--- config.mk ---
export PLATFORM = asap7
export DESIGN_NAME = mmio_uart_tx
export DESIGN_NICKNAME = d
export VERILOG_FILES = /design/src/rtl/mmio_uart_tx.sv
export SDC_FILE = /design/constraint.sdc
export NUM_CORES = 1
export LEC_CHECK = 0
export BUFFER_PORTS_ARGS = -buffer_cell BUFx4_ASAP7_75t_R
export CORE_ASPECT_RATIO = 1.25
export CORE_MARGIN = 1.2
export CORE_UTILIZATION = 35
export CORNER = TC
export DETAILED_ROUTE_END_ITERATION = 8
export GPL_TIMING_DRIVEN = 0
export RECOVER_POWER = 25
export SLEW_MARGIN = 20
export SYNTH_ARGS = -nofsm -noshare
export SYNTH_HDL_FRONTEND = slang
export SYNTH_SLANG_ARGS = --single-unit
--- constraint.sdc ---
# times in ps, capacitances in fF
create_clock -name clk -period 330 [get_ports clk]
set_clock_uncertainty 15 [all_clocks]
set_input_delay 49.5 -clock clk [delete_from_list [all_inputs] [get_ports clk]]
set_output_delay 49.5 -clock clk [all_outputs]
set_load 2 [all_outputs]
--- src/rtl/mmio_uart_tx.sv ---
// Memory-mapped 8N1 UART transmitter with a small TX FIFO and a polled STATUS register.
// Define UART_TX_PARITY_EN to insert an even-parity bit between the data bits and the stop bit.
module mmio_uart_tx #(
    parameter int CLKS_PER_BIT = 16,
    parameter int FIFO_DEPTH   = 4
) (
    input  logic        clk,
    input  logic        reset,
    input  logic        sel,
    input  logic [3:0]  addr,
    input  logic        we,
    input  logic [31:0] wdata,
    output logic [31:0] rdata,
    output logic        tx,
    output logic        irq_empty
);

    localparam int PTR_W  = $clog2(FIFO_DEPTH);
    localparam int CNT_W  = PTR_W + 1;
    localparam int BAUD_W = $clog2(CLKS_PER_BIT);

`ifdef UART_TX_PARITY_EN
    typedef enum logic [2:0] {
        ST_IDLE   = 3'd0,
        ST_START  = 3'd1,
        ST_DATA   = 3'd2,
        ST_PARITY = 3'd3,
        ST_STOP   = 3'd4
    } state_t;
    localparam logic PARITY_FLAG = 1'b1;
`else
    typedef enum logic [2:0] {
        ST_IDLE  = 3'd0,
        ST_START = 3'd1,
        ST_DATA  = 3'd2,
        ST_STOP  = 3'd3
    } state_t;
    localparam logic PARITY_FLAG = 1'b0;
`endif

    function automatic logic even_parity(input logic [7:0] d);
        return ^d;
    endfunction

    logic [7:0]        mem_r [FIFO_DEPTH];
    logic [PTR_W-1:0]  wr_ptr_r, rd_ptr_r;
    logic [CNT_W-1:0]  count_r, count_next_s;
    logic              overflow_r, overflow_next_s;
    state_t            state_r, state_next_s;
    logic [BAUD_W-1:0] baud_r, baud_next_s;
    logic [2:0]        bit_cnt_r, bit_cnt_next_s;
    logic [7:0]        shift_r, shift_next_s;
    logic              parity_r, parity_next_s;
    logic              tx_r, tx_next_s;
    logic              irq_r, irq_next_s;

    logic wr_sel_s, push_req_s, clr_ovf_s, full_s, empty_s, push_s, pop_s, baud_end_s;
    logic unused_s;

    assign unused_s   = ^{wdata[31:8], addr[1:0]};
    assign wr_sel_s   = sel && we;
    assign push_req_s = wr_sel_s && (addr[3:2] == 2'd0);
    assign clr_ovf_s  = wr_sel_s && (addr[3:2] == 2'd1) && wdata[3];
    assign full_s     = (count_r == CNT_W'(FIFO_DEPTH));
    assign empty_s    = (count_r == {CNT_W{1'b0}});
    // Full is judged before any same-cycle pop, so a write into a full FIFO is always dropped.
    assign push_s     = push_req_s && !full_s;
    assign baud_end_s = (baud_r == BAUD_W'(CLKS_PER_BIT - 1));

    // Next-state, shifter and serial-output decode.
    always_comb begin
        state_next_s   = state_r;
        bit_cnt_next_s = bit_cnt_r;
        shift_next_s   = shift_r;
        parity_next_s  = parity_r;
        pop_s          = 1'b0;
        baud_next_s    = baud_end_s ? {BAUD_W{1'b0}} : baud_r + BAUD_W'(1);
        case (state_r)
            ST_IDLE: begin
                if (!empty_s) begin
                    pop_s          = 1'b1;
                    shift_next_s   = mem_r[rd_ptr_r];
                    parity_next_s  = even_parity(mem_r[rd_ptr_r]);
                    bit_cnt_next_s = 3'd0;
                    state_next_s   = ST_START;
                end else begin
                    state_next_s   = ST_IDLE;
                end
            end
            ST_START: begin
                if (baud_end_s) begin
                    state_next_s = ST_DATA;
                end else begin
                    state_next_s = ST_START;
                end
            end
            ST_DATA: begin
                if (baud_end_s) begin
                    shift_next_s   = {1'b0, shift_r[7:1]};
                    bit_cnt_next_s = bit_cnt_r + 3'd1;
                    if (bit_cnt_r == 3'd7) begin
`ifdef UART_TX_PARITY_EN
                        state_next_s = ST_PARITY;
`else
                        state_next_s = ST_STOP;
`endif
                    end else begin
                        state_next_s = ST_DATA;
                    end
                end else begin
                    state_next_s = ST_DATA;
                end
            end
`ifdef UART_TX_PARITY_EN
            ST_PARITY: begin
                if (baud_end_s) begin
                    state_next_s = ST_STOP;
                end else begin
                    state_next_s = ST_PARITY;
                end
            end
`endif
            ST_STOP: begin
                if (baud_end_s && !empty_s) begin
                    pop_s          = 1'b1;
                    shift_next_s   = mem_r[rd_ptr_r];
                    parity_next_s  = even_parity(mem_r[rd_ptr_r]);
                    bit_cnt_next_s = 3'd0;
                    state_next_s   = ST_START;
                end else if (baud_end_s) begin
                    state_next_s   = ST_IDLE;
                end else begin
                    state_next_s   = ST_STOP;
                end
            end
            default: begin
                state_next_s = ST_IDLE;
            end
        endcase

        if (state_next_s != state_r || state_r == ST_IDLE) begin
            baud_next_s = {BAUD_W{1'b0}};
        end else begin
            baud_next_s = baud_next_s;
        end

        // tx is registered, so it is decoded from the state being entered.
        case (state_next_s)
            ST_IDLE:   tx_next_s = 1'b1;
            ST_START:  tx_next_s = 1'b0;
            ST_DATA:   tx_next_s = shift_next_s[0];
`ifdef UART_TX_PARITY_EN
            ST_PARITY: tx_next_s = parity_next_s;
`endif
            ST_STOP:   tx_next_s = 1'b1;
            default:   tx_next_s = 1'b1;
        endcase
    end

    // FIFO occupancy, overflow flag and interrupt decode.
    always_comb begin
        case ({push_s, pop_s})
            2'b10:   count_next_s = count_r + CNT_W'(1);
            2'b01:   count_next_s = count_r - CNT_W'(1);
            default: count_next_s = count_r;
        endcase
        if (push_req_s && full_s) begin
            overflow_next_s = 1'b1;
        end else if (clr_ovf_s) begin
            overflow_next_s = 1'b0;
        end else begin
            overflow_next_s = overflow_r;
        end
        irq_next_s = (count_next_s == {CNT_W{1'b0}}) && (state_next_s == ST_IDLE);
    end

    // FIFO storage; contents are don't-care until the count says otherwise.
    always_ff @(posedge clk) begin
        if (push_s) begin
            mem_r[wr_ptr_r] <= wdata[7:0];
        end
    end

    // Control state with synchronous reset.
    always_ff @(posedge clk) begin
        if (reset) begin
            wr_ptr_r   <= {PTR_W{1'b0}};
            rd_ptr_r   <= {PTR_W{1'b0}};
            count_r    <= {CNT_W{1'b0}};
            overflow_r <= 1'b0;
            state_r    <= ST_IDLE;
            baud_r     <= {BAUD_W{1'b0}};
            bit_cnt_r  <= 3'd0;
            shift_r    <= 8'h00;
            parity_r   <= 1'b0;
            tx_r       <= 1'b1;
            irq_r      <= 1'b1;
        end else begin
            if (push_s) begin
                wr_ptr_r <= wr_ptr_r + PTR_W'(1);
            end
            if (pop_s) begin
                rd_ptr_r <= rd_ptr_r + PTR_W'(1);
            end
            count_r    <= count_next_s;
            overflow_r <= overflow_next_s;
            state_r    <= state_next_s;
            baud_r     <= baud_next_s;
            bit_cnt_r  <= bit_cnt_next_s;
            shift_r    <= shift_next_s;
            parity_r   <= parity_next_s;
            tx_r       <= tx_next_s;
            irq_r      <= irq_next_s;
        end
    end

    // Combinational load path for the single-cycle core.
    always_comb begin
        rdata = 32'h0000_0000;
        if (sel) begin
            case (addr[3:2])
                2'd1:    rdata = {27'd0, PARITY_FLAG, overflow_r, (state_r != ST_IDLE), empty_s, full_s};
                default: rdata = 32'h0000_0000;
            endcase
        end else begin
            rdata = 32'h0000_0000;
        end
    end

    assign tx        = tx_r;
    assign irq_empty = irq_r;

endmodule

==> metrics.csv, run 1 <==
metric,value,unit
YS warnings,1,
power per cell area,15850,mW/mm²
vias in the first global route,2886,
fraction of registers with async set/reset,0,
# nets final,451,
setup repair bufs after CTS,0,
Worst Path Required,365,ps
GR Util All Layers,0.05423,
Core Box Area,129.5,µm²
Die ar.,193.1,µm²
IO Pins,74,
Die X-Extent,12.67,µm
Net Sw Power,0.2874,mW
M4 Wirelength,37,µm
clock power share,0.211,
Worst setup EP type,flip-flop,
status,"finished, final reports clean",
RSZ-0062 raised after global routing,false,
DRC,0,
IO Port Bufs,18,
Synth area leader,DFFHQNx1,
synth cell count leaders,"DFFHQNx1 (61), NAND2x1 (54), OA21x2 (36)",
"count leader, synth",DFFHQNx1,
Post-Syn Area,46.18,µm²
"Seq/Total Area, Yosys",0.3852,
crit-path max FO,10,
mean number of vias per cell,5.731,
first-pass GRT wire length,1.334,mm
Inserted Clock Buffers,9,
Final Hold Fails,0,
final setup margin,17.70,ps
Tcrit/Tclk final,0.9464,
Comb power frac,0.411,
Synth Flop Type,DFFHQNx1,
Yosys top cell area share,0.3852,
critical path start-end classification,reg -> reg,
WL/cell,1.614,µm
Syn Inst Count,355,
wire length on M2,329,µm
Setup-failing EPs final,0,
half-perimeter wire length after placement,594.8,µm
Tmin final,312.3,ps
number of diodes,0,
post-route ant nets,0,
switching part of the total,0.3392,
pin count of the biggest net entering global routing,11,
ranking of synthesized cells by area,"DFFHQNx1 (39%), NAND2x1 (10%), OA21x2 (8.0%)",
total grt overflow,0,
Slew Limit Fails,0,
Clock Latency Late Sink,61,ps
Yosys reg bits,61,
final setup TNS,0,ps
Clock transition at path regs,22,ps
Worst setup SP type,flip-flop,
FMAX,3202,MHz
"Hold-fix buffers, CTS",0,
Hold Path Class,in -> reg,
CTS Buffer Depth,2,
max_slew headroom,0.7669,
Flop pwr share,0.378,
mean post-synth cell area,0.1301,µm²
Pleak,50.38,nW
Worst Max-Slew Pin Slew,74.58,ps
Max-cap violations,0,
GPL Wtd Cong,0.5182,
num rows,47,
Netlist cell types,37,
Die H,15.24,µm
CTS tree,built,
Peak VDD IR,5.121,mV
H-Tree Depth,3,
layout cell share with drive strength beyond 1,0.4087,
arrival time at the worst endpoint,347,ps
Cell Int Power,0.5599,mW
Root Driver,BUFx4,
WL final,823,µm
1st-pass router iterations,2,
Initial DRC Count,65,
pre-CTS WS,20.11,ps
Area growth syn-to-layout,15.79,%
initial core utilization,0.3565,
Sink Count,61,
routed wl M3,420,µm
Vias,2923,
Post-CTS Resized,0,
==> state kept, by name, indices dropped and copies added (netlist names), 2 cells and up, named ones only <==
name / count
baud_r: 4
bit_cnt_r: 3
count_r: 3
mem_r: 32
rd_ptr_r: 2
shift_r: 8
state_r: 2
wr_ptr_r: 2
==> critical path, cell delays in order (launching register included) <==
cell and delay [ps]:
DFFHQNx1 50, BUFx2 36, OR5x1 62, AO21x2 34, NAND2x1 38, AND4x1 37
OA211x2 26
==> power groups by stage <==
stage	logic, mW	registers (mW)	clock network (mW)
finish	0.348	0.320	0.179
global route	0.367	0.322	0.189
CTS	0.352	0.320	0.181
detailed placement	0.351	0.330	0
global placement	0.349	0.329	0
floorplan	0.310	0.325	0
==> placed cells by master, fill, tap and decap left out, types with 4 or more instances in the layout <==
cell / n
AND2x2: 10
AND3x1: 10
AOI21x1: 10
BUFx2: 40
BUFx3: 4
BUFx4: 27
BUFx4f: 4
DFFHQNx1: 61
INVx1: 33
NAND2x1: 55
NAND3x1: 4
NOR2x1: 6
OA211x2: 19
OA21x2: 36
OA22x2: 7
OAI21x1: 15
OR2x2: 5
OR3x1: 9
OR4x1: 6
TIELOx1: 28
==> path summary, 6_finish.rpt <==
kind | startpoint | to | slack (ps) | cells after the start
setup / recovery | state_r[1]$_SDFF_PP0_ | bit_cnt_r[2]$_SDFFE_PP0P_ | 18 | 6
hold / removal | reset | state_r[1]$_SDFF_PP0_ | 4 | 2
setup reg to reg | state_r[1]$_SDFF_PP0_ | bit_cnt_r[2]$_SDFFE_PP0P_ | 18 | 6
hold reg to reg | shift_r[2]$_SDFFE_PP0P_ | shift_r[1]$_SDFFE_PP0P_ | 49 | 2
==> cells by family after synthesis <==
family,count (synthesis),synth area share
AOI/OAI and AO/OA,95,0.2419
xor gates and xnor gates,3,0.01042
buffers and inverters,81,0.1279
DFF,61,0.3852
other,1,0.0009473
and+or+nand+nor,114,0.2337
==> cell type report <==
cell class	count	area (µm²)
Buffer	48	4.170
Clock buffer	14	1.735
Clock inverter	2	0.1458
Fill cell	693	76.05
Inverter	33	1.443
Multi-Input combinational cell	212	22.38
Sequential cell	61	17.79
Tap cell	94	2.741
Tie cell	28	1.225
Timing Repair Buffer	18	1.837
==> metrics by stage <==
stage / hold slack (ps) / area, µm² / std cells / util / power (mW)
after floorplan: 45.34 / 47.36 / 382 / - / 0.6351
after global placement: 50.66 / 51.93 / 494 / 0.4010 / 0.6783
after detailed placement: 50.26 / 51.93 / 494 / 0.4010 / 0.6802
after CTS: 2.863 / 53.81 / 510 / 0.4155 / 0.8538
after global routing: 0.4504 / 53.46 / 510 / 0.4128 / 0.8778
final: 4.166 / 53.46 / 510 / 0.4128 / 0.8474
==> per-layer routing <==
metal	share of wire	vias to the layer above	global-route usage
M3	0.51	93	0.1145
M5	0.043	0	0.02247
M6	0	0	0
M1	-	1246	-
M7	0	-	0
M2	0.40	1543	0.1088
M4	0.045	41	0.01727
Power figures use the tool's default switching activity.
==> run 2, diff against run 1 <==
Settings changed: PLACE_DENSITY from default to 0.63.
==> metrics.csv, run 2 (synthesis gave the netlist of run 1 again) <==
metric,value,unit
status,"finished, final reports clean",
IO Port Bufs,18,
FF-to-FF Start,baud_r[0]$_SDFF_PP0_,
Worst Max-Slew Pin Slew,74.64,ps
r2r setup slk,18,ps
initial core utilization,0.3565,
arrival time at the worst endpoint,346,ps
Final Hold Fails,0,
routed wl M3,432,µm
WL final,802,µm
Die X-Extent,12.67,µm
power per cell area,16600,mW/mm²
final setup TNS,0,ps
Vias,2899,
Tmin final,311.6,ps
WL/cell,1.569,µm
mean number of vias per cell,5.673,
Sink Count,61,
number of diodes,0,
post-route ant nets,0,
Worst setup EP type,flip-flop,
vias in the first global route,2863,
layout cell share with drive strength beyond 1,0.4101,
max FFs per register,32,
Pleak,51.96,nW
H-Tree Depth,3,
1st-pass router iterations,4,
GR Util All Layers,0.05221,
crit-path max FO,10,
wire length on M2,297,µm
Setup-failing EPs final,0,
"most common cell after layout, fill and taps aside",DFFHQNx1,
largest registers,"mem_r (32), shift_r (8), baud_r (4)",
M4 Wirelength,33,µm
half-perimeter wire length after placement,585.1,µm
Area growth syn-to-layout,17.56,%
Reg with most FFs,mem_r,
Worst setup SP type,flip-flop,
Initial DRC Count,46,
worst r2r dst,count_r[1]$_SDFF_PP0_,
Max Used Layer,M5,
Inserted Clock Buffers,9,
total grt overflow,0,
Post-CTS Resized,0,
setup repair bufs after CTS,0,
max_slew headroom,0.7667,
GPL Wtd Cong,0.5181,
pin count of the biggest net entering global routing,12,
FMAX,3209,MHz
Die ar.,193.1,µm²
num rows,47,
Reg2Reg Depth,7,
critical path start-end classification,reg -> reg,
Peak VDD IR,4.374,mV
Worst Path Required,364,ps
IO Pins,74,
RSZ-0062 raised after global routing,false,
CP startpoint,baud_r[0]$_SDFF_PP0_,
# nets final,452,
Core Box Area,129.5,µm²
DRC,0,
Clock Latency Late Sink,62,ps
CTS Buffer Depth,2,
Setup crit end,count_r[1]$_SDFF_PP0_,
"commonest cells after routing, fill and taps aside","DFFHQNx1 (61), NAND2x1 (55), BUFx2 (38)",
Hold WS,2.164,ps
Tcrit/Tclk final,0.9443,
Slew Limit Fails,0,
Die H,15.24,µm
first-pass GRT wire length,1.287,mm
Clock transition at path regs,22,ps
Root Driver,BUFx4,
Hold Path Class,in -> reg,
CTS tree,built,
Max-cap violations,0,
run 2: cell count changes in the layout (fill, tap and decap cells not counted), sizes merged:
cell and delta:
BUF +1
run 2: critical path: stages, from the launching register on:
cell and delay (ps):
DFFHQNx1 73, OR4x1 42, BUFx2 32, AOI211x1 30
BUFx6f 33, NOR3x1 24, OR3x1 35, AOI21x1 12
run 2: through the flow:
| step | util | cell area, µm² | setup slack, ps | std cells | total power, mW |
|---|---|---|---|---|---|
| 6_report | 0.4191 | 54.28 | 18.39 | 511 | 0.9010 |
| 5_1_grt | 0.4191 | 54.28 | 6.862 | 511 | 0.9314 |
| 4_1_cts | 0.4207 | 54.49 | 18.32 | 510 | 0.9078 |
| 3_5_place_dp | 0.4010 | 51.93 | 18.40 | 494 | 0.6788 |
| 3_3_place_gp | 0.4010 | 51.93 | 20.71 | 494 | 0.6761 |
| 2_1_floorplan | - | 47.36 | 43.24 | 382 | 0.6351 |
run 2: cell type report:
cell class	count	area [µm²]
tie cells	28	1.225
well taps	94	2.741
multi-input cells	212	22.38
plain buffers	48	4.243
flip-flops and latches	61	17.79
inverters	33	1.443
fillers	675	75.23
clock buffers	14	2.406
repair buffers	19	1.910
clock inverters	2	0.1458
run 2: worst min-delay path by stage:
stage                                            to  cells after the start                   from  slack (ps)
after CTS                     mem_r[3][1]$_DFFE_PP_                      2               wdata[1]           2
after floorplan               mem_r[1][0]$_DFFE_PP_                      1               wdata[0]          45
final                     bit_cnt_r[0]$_SDFFE_PP0P_                      2                  reset           2
after global placement        mem_r[2][1]$_DFFE_PP_                      2  mem_r[2][1]$_DFFE_PP_          51
after detailed placement      mem_r[2][1]$_DFFE_PP_                      2  mem_r[2][1]$_DFFE_PP_          50
after global routing          mem_r[1][0]$_DFFE_PP_                      2               wdata[0]         0.1
run 2: what timing repair did:
| action | in CTS | in global routing |
|---|---|---|
| endpoints found under the hold margin | 0 | 4 |
| endpoints found under the setup margin | 0 | 0 |
| hold buffers | 0 | 1 |
run 2: power breakdown:
group          total, mW  switching (mW)  internal [mW]  leakage, nW
Clock              0.234          0.0853          0.149         3.58
Sequential         0.320          0.0282          0.292         13.4
Combinational      0.347           0.177          0.170         35.0
run 2: metal layers:
| metal | vias up | track usage |
|---|---|---|
| M3 | 98 | 0.1157 |
| M4 | 41 | 0.01463 |
| M7 | - | 0 |
| M5 | 0 | 0.02247 |
| M1 | 1248 | - |
| M2 | 1512 | 0.09935 |
| M6 | 0 | 0 |
==> run 3, diff against run 2 <==
==> constraint.sdc (replaced) <==
# times in ps, capacitances in fF
create_clock -name clk -period 330 [get_ports clk]
set_clock_uncertainty 15 [all_clocks]
set_input_delay 33 -clock clk [delete_from_list [all_inputs] [get_ports clk]]
set_output_delay 33 -clock clk [all_outputs]
set_load 2 [all_outputs]
==> metrics.csv, run 3 (synthesis gave the netlist of run 1 again) <==
metric,value,unit
Sink Count,61,
Peak VDD IR,4.321,mV
WL final,805,µm
arrival time at the worst endpoint,347,ps
status,"finished, final reports clean",
mean number of vias per cell,5.688,
RSZ-0062 raised after global routing,false,
first-pass GRT wire length,1.299,mm
half-perimeter wire length after placement,585.1,µm
Tcrit/Tclk final,0.9446,
Vias,2952,
# nets final,460,
pre-CTS WS,29.51,ps
power per cell area,16420,mW/mm²
DRC,0,
final setup TNS,0,ps
pin count of the biggest net entering global routing,12,
Area growth syn-to-layout,19.01,%
IO Port Bufs,18,
GR Util All Layers,0.05250,
wire length on M2,297,µm
WHS Path Cells,3,
Tmin final,311.7,ps
routed wl M3,442,µm
Max-cap violations,0,
largest registers,"mem_r (32), shift_r (8), baud_r (4)",
num rows,47,
post-route ant nets,0,
Worst Max-Slew Pin Slew,75.23,ps
Root Driver,BUFx4,
total grt overflow,0,
Worst setup SP type,flip-flop,
max FFs per register,32,
1st-pass router iterations,2,
M4 Wirelength,29,µm
crit-path max FO,10,
Final Hold Fails,0,
Filler cells,668,
Reg2Reg Depth,6,
Worst Path Required,366,ps
FF-to-FF Start,state_r[1]$_SDFF_PP0_,
Initial DRC Count,38,
Inserted Clock Buffers,9,
Core Box Area,129.5,µm²
Finished Core Util,0.4243,
WL/cell,1.551,µm
CTS tree,built,
H-Tree Depth,3,
"commonest cells after routing, fill and taps aside","DFFHQNx1 (61), NAND2x1 (55), BUFx2 (44)",
Clock Latency Late Sink,63,ps
HP Start,reset,
Slew Limit Fails,0,
GPL Wtd Cong,0.5181,
Die ar.,193.1,µm²
FMAX,3208,MHz
vias in the first global route,2914,
Hold Path Class,in -> reg,
max_slew headroom,0.7649,
critical path start-end classification,reg -> reg,
Reg with most FFs,mem_r,
final setup margin,18.27,ps
Worst setup EP type,flip-flop,
Hold WS,1.066,ps
Die H,15.24,µm
layout cell share with drive strength beyond 1,0.4188,
Pleak,52.95,nW
Die X-Extent,12.67,µm
initial core utilization,0.3565,
IO Pins,74,
CTS Buffer Depth,2,
"most common cell after layout, fill and taps aside",DFFHQNx1,
CP startpoint,state_r[1]$_SDFF_PP0_,
number of diodes,0,
Clock transition at path regs,22,ps
Setup-failing EPs final,0,
==> run 3: cell type report <==
class / count / area [µm²] / share of cell area
inverter: 33 / 1.443 / 0.02627
tap: 94 / 2.741 / 0.04988
clock inverter: 2 / 0.1458 / 0.002653
clock buffer: 14 / 2.406 / 0.04378
sequential: 61 / 17.79 / 0.3237
multi-input combinational: 212 / 22.32 / 0.4062
timing repair buffer: 27 / 2.493 / 0.04537
tie: 28 / 1.225 / 0.02229
buffer: 48 / 4.389 / 0.07986
==> run 3: final timing paths <==
| check | endpoint | slack (ps) |
|---|---|---|
| worst max-delay path | bit_cnt_r[2]$_SDFFE_PP0P_ | 18 |
| worst min register to register | shift_r[2]$_SDFFE_PP0P_ | 49 |
| worst max register to register | bit_cnt_r[2]$_SDFFE_PP0P_ | 18 |
| worst min-delay path | bit_cnt_r[0]$_SDFFE_PP0P_ | 1 |
==> run 3: layer usage <==
metal | up-vias | part of all wire | track usage
M5 | 0 | 0.043 | 0.02204
M2 | 1559 | 0.37 | 0.09843
M6 | 0 | 0 | 0
M3 | 90 | 0.55 | 0.1175
M7 | - | 0 | 0
M4 | 39 | 0.036 | 0.01544
M1 | 1264 | - | -
==> run 3: critical path: stages (launching register included) <==
cell and delay, ps:
DFFHQNx1 50, BUFx2 35, OR5x1 61, AO21x2 34
NAND2x1 38, AND4x1 38, OA211x2 27
==> run 3: where the power goes <==
| group | internal, mW | total, mW | switching [mW] | leakage (nW) |
|---|---|---|---|---|
| clock | 0.149 | 0.234 | 0.0850 | 3.58 |
| combinational | 0.171 | 0.348 | 0.177 | 36.0 |
| sequential | 0.292 | 0.320 | 0.0282 | 13.4 |
| total | 0.612 | 0.902 | 0.290 | 53.0 |
==> run 3: metrics by stage <==
step	power [mW]	std cells	area, µm²
5_1_grt	0.9320	519	54.95
3_5_place_dp	0.6788	494	51.93
3_3_place_gp	0.6761	494	51.93
2_1_floorplan	0.6351	382	47.36
6_report	0.9022	519	54.95
4_1_cts	0.9096	519	55.14
==> run 3: what timing repair did <==
item                                    CTS  global route
hold buffers                              9             0
hold endpoints to repair                 37             0
gates resized for setup                   0             0
setup buffers                             0             0
endpoints found under the setup margin    0             0
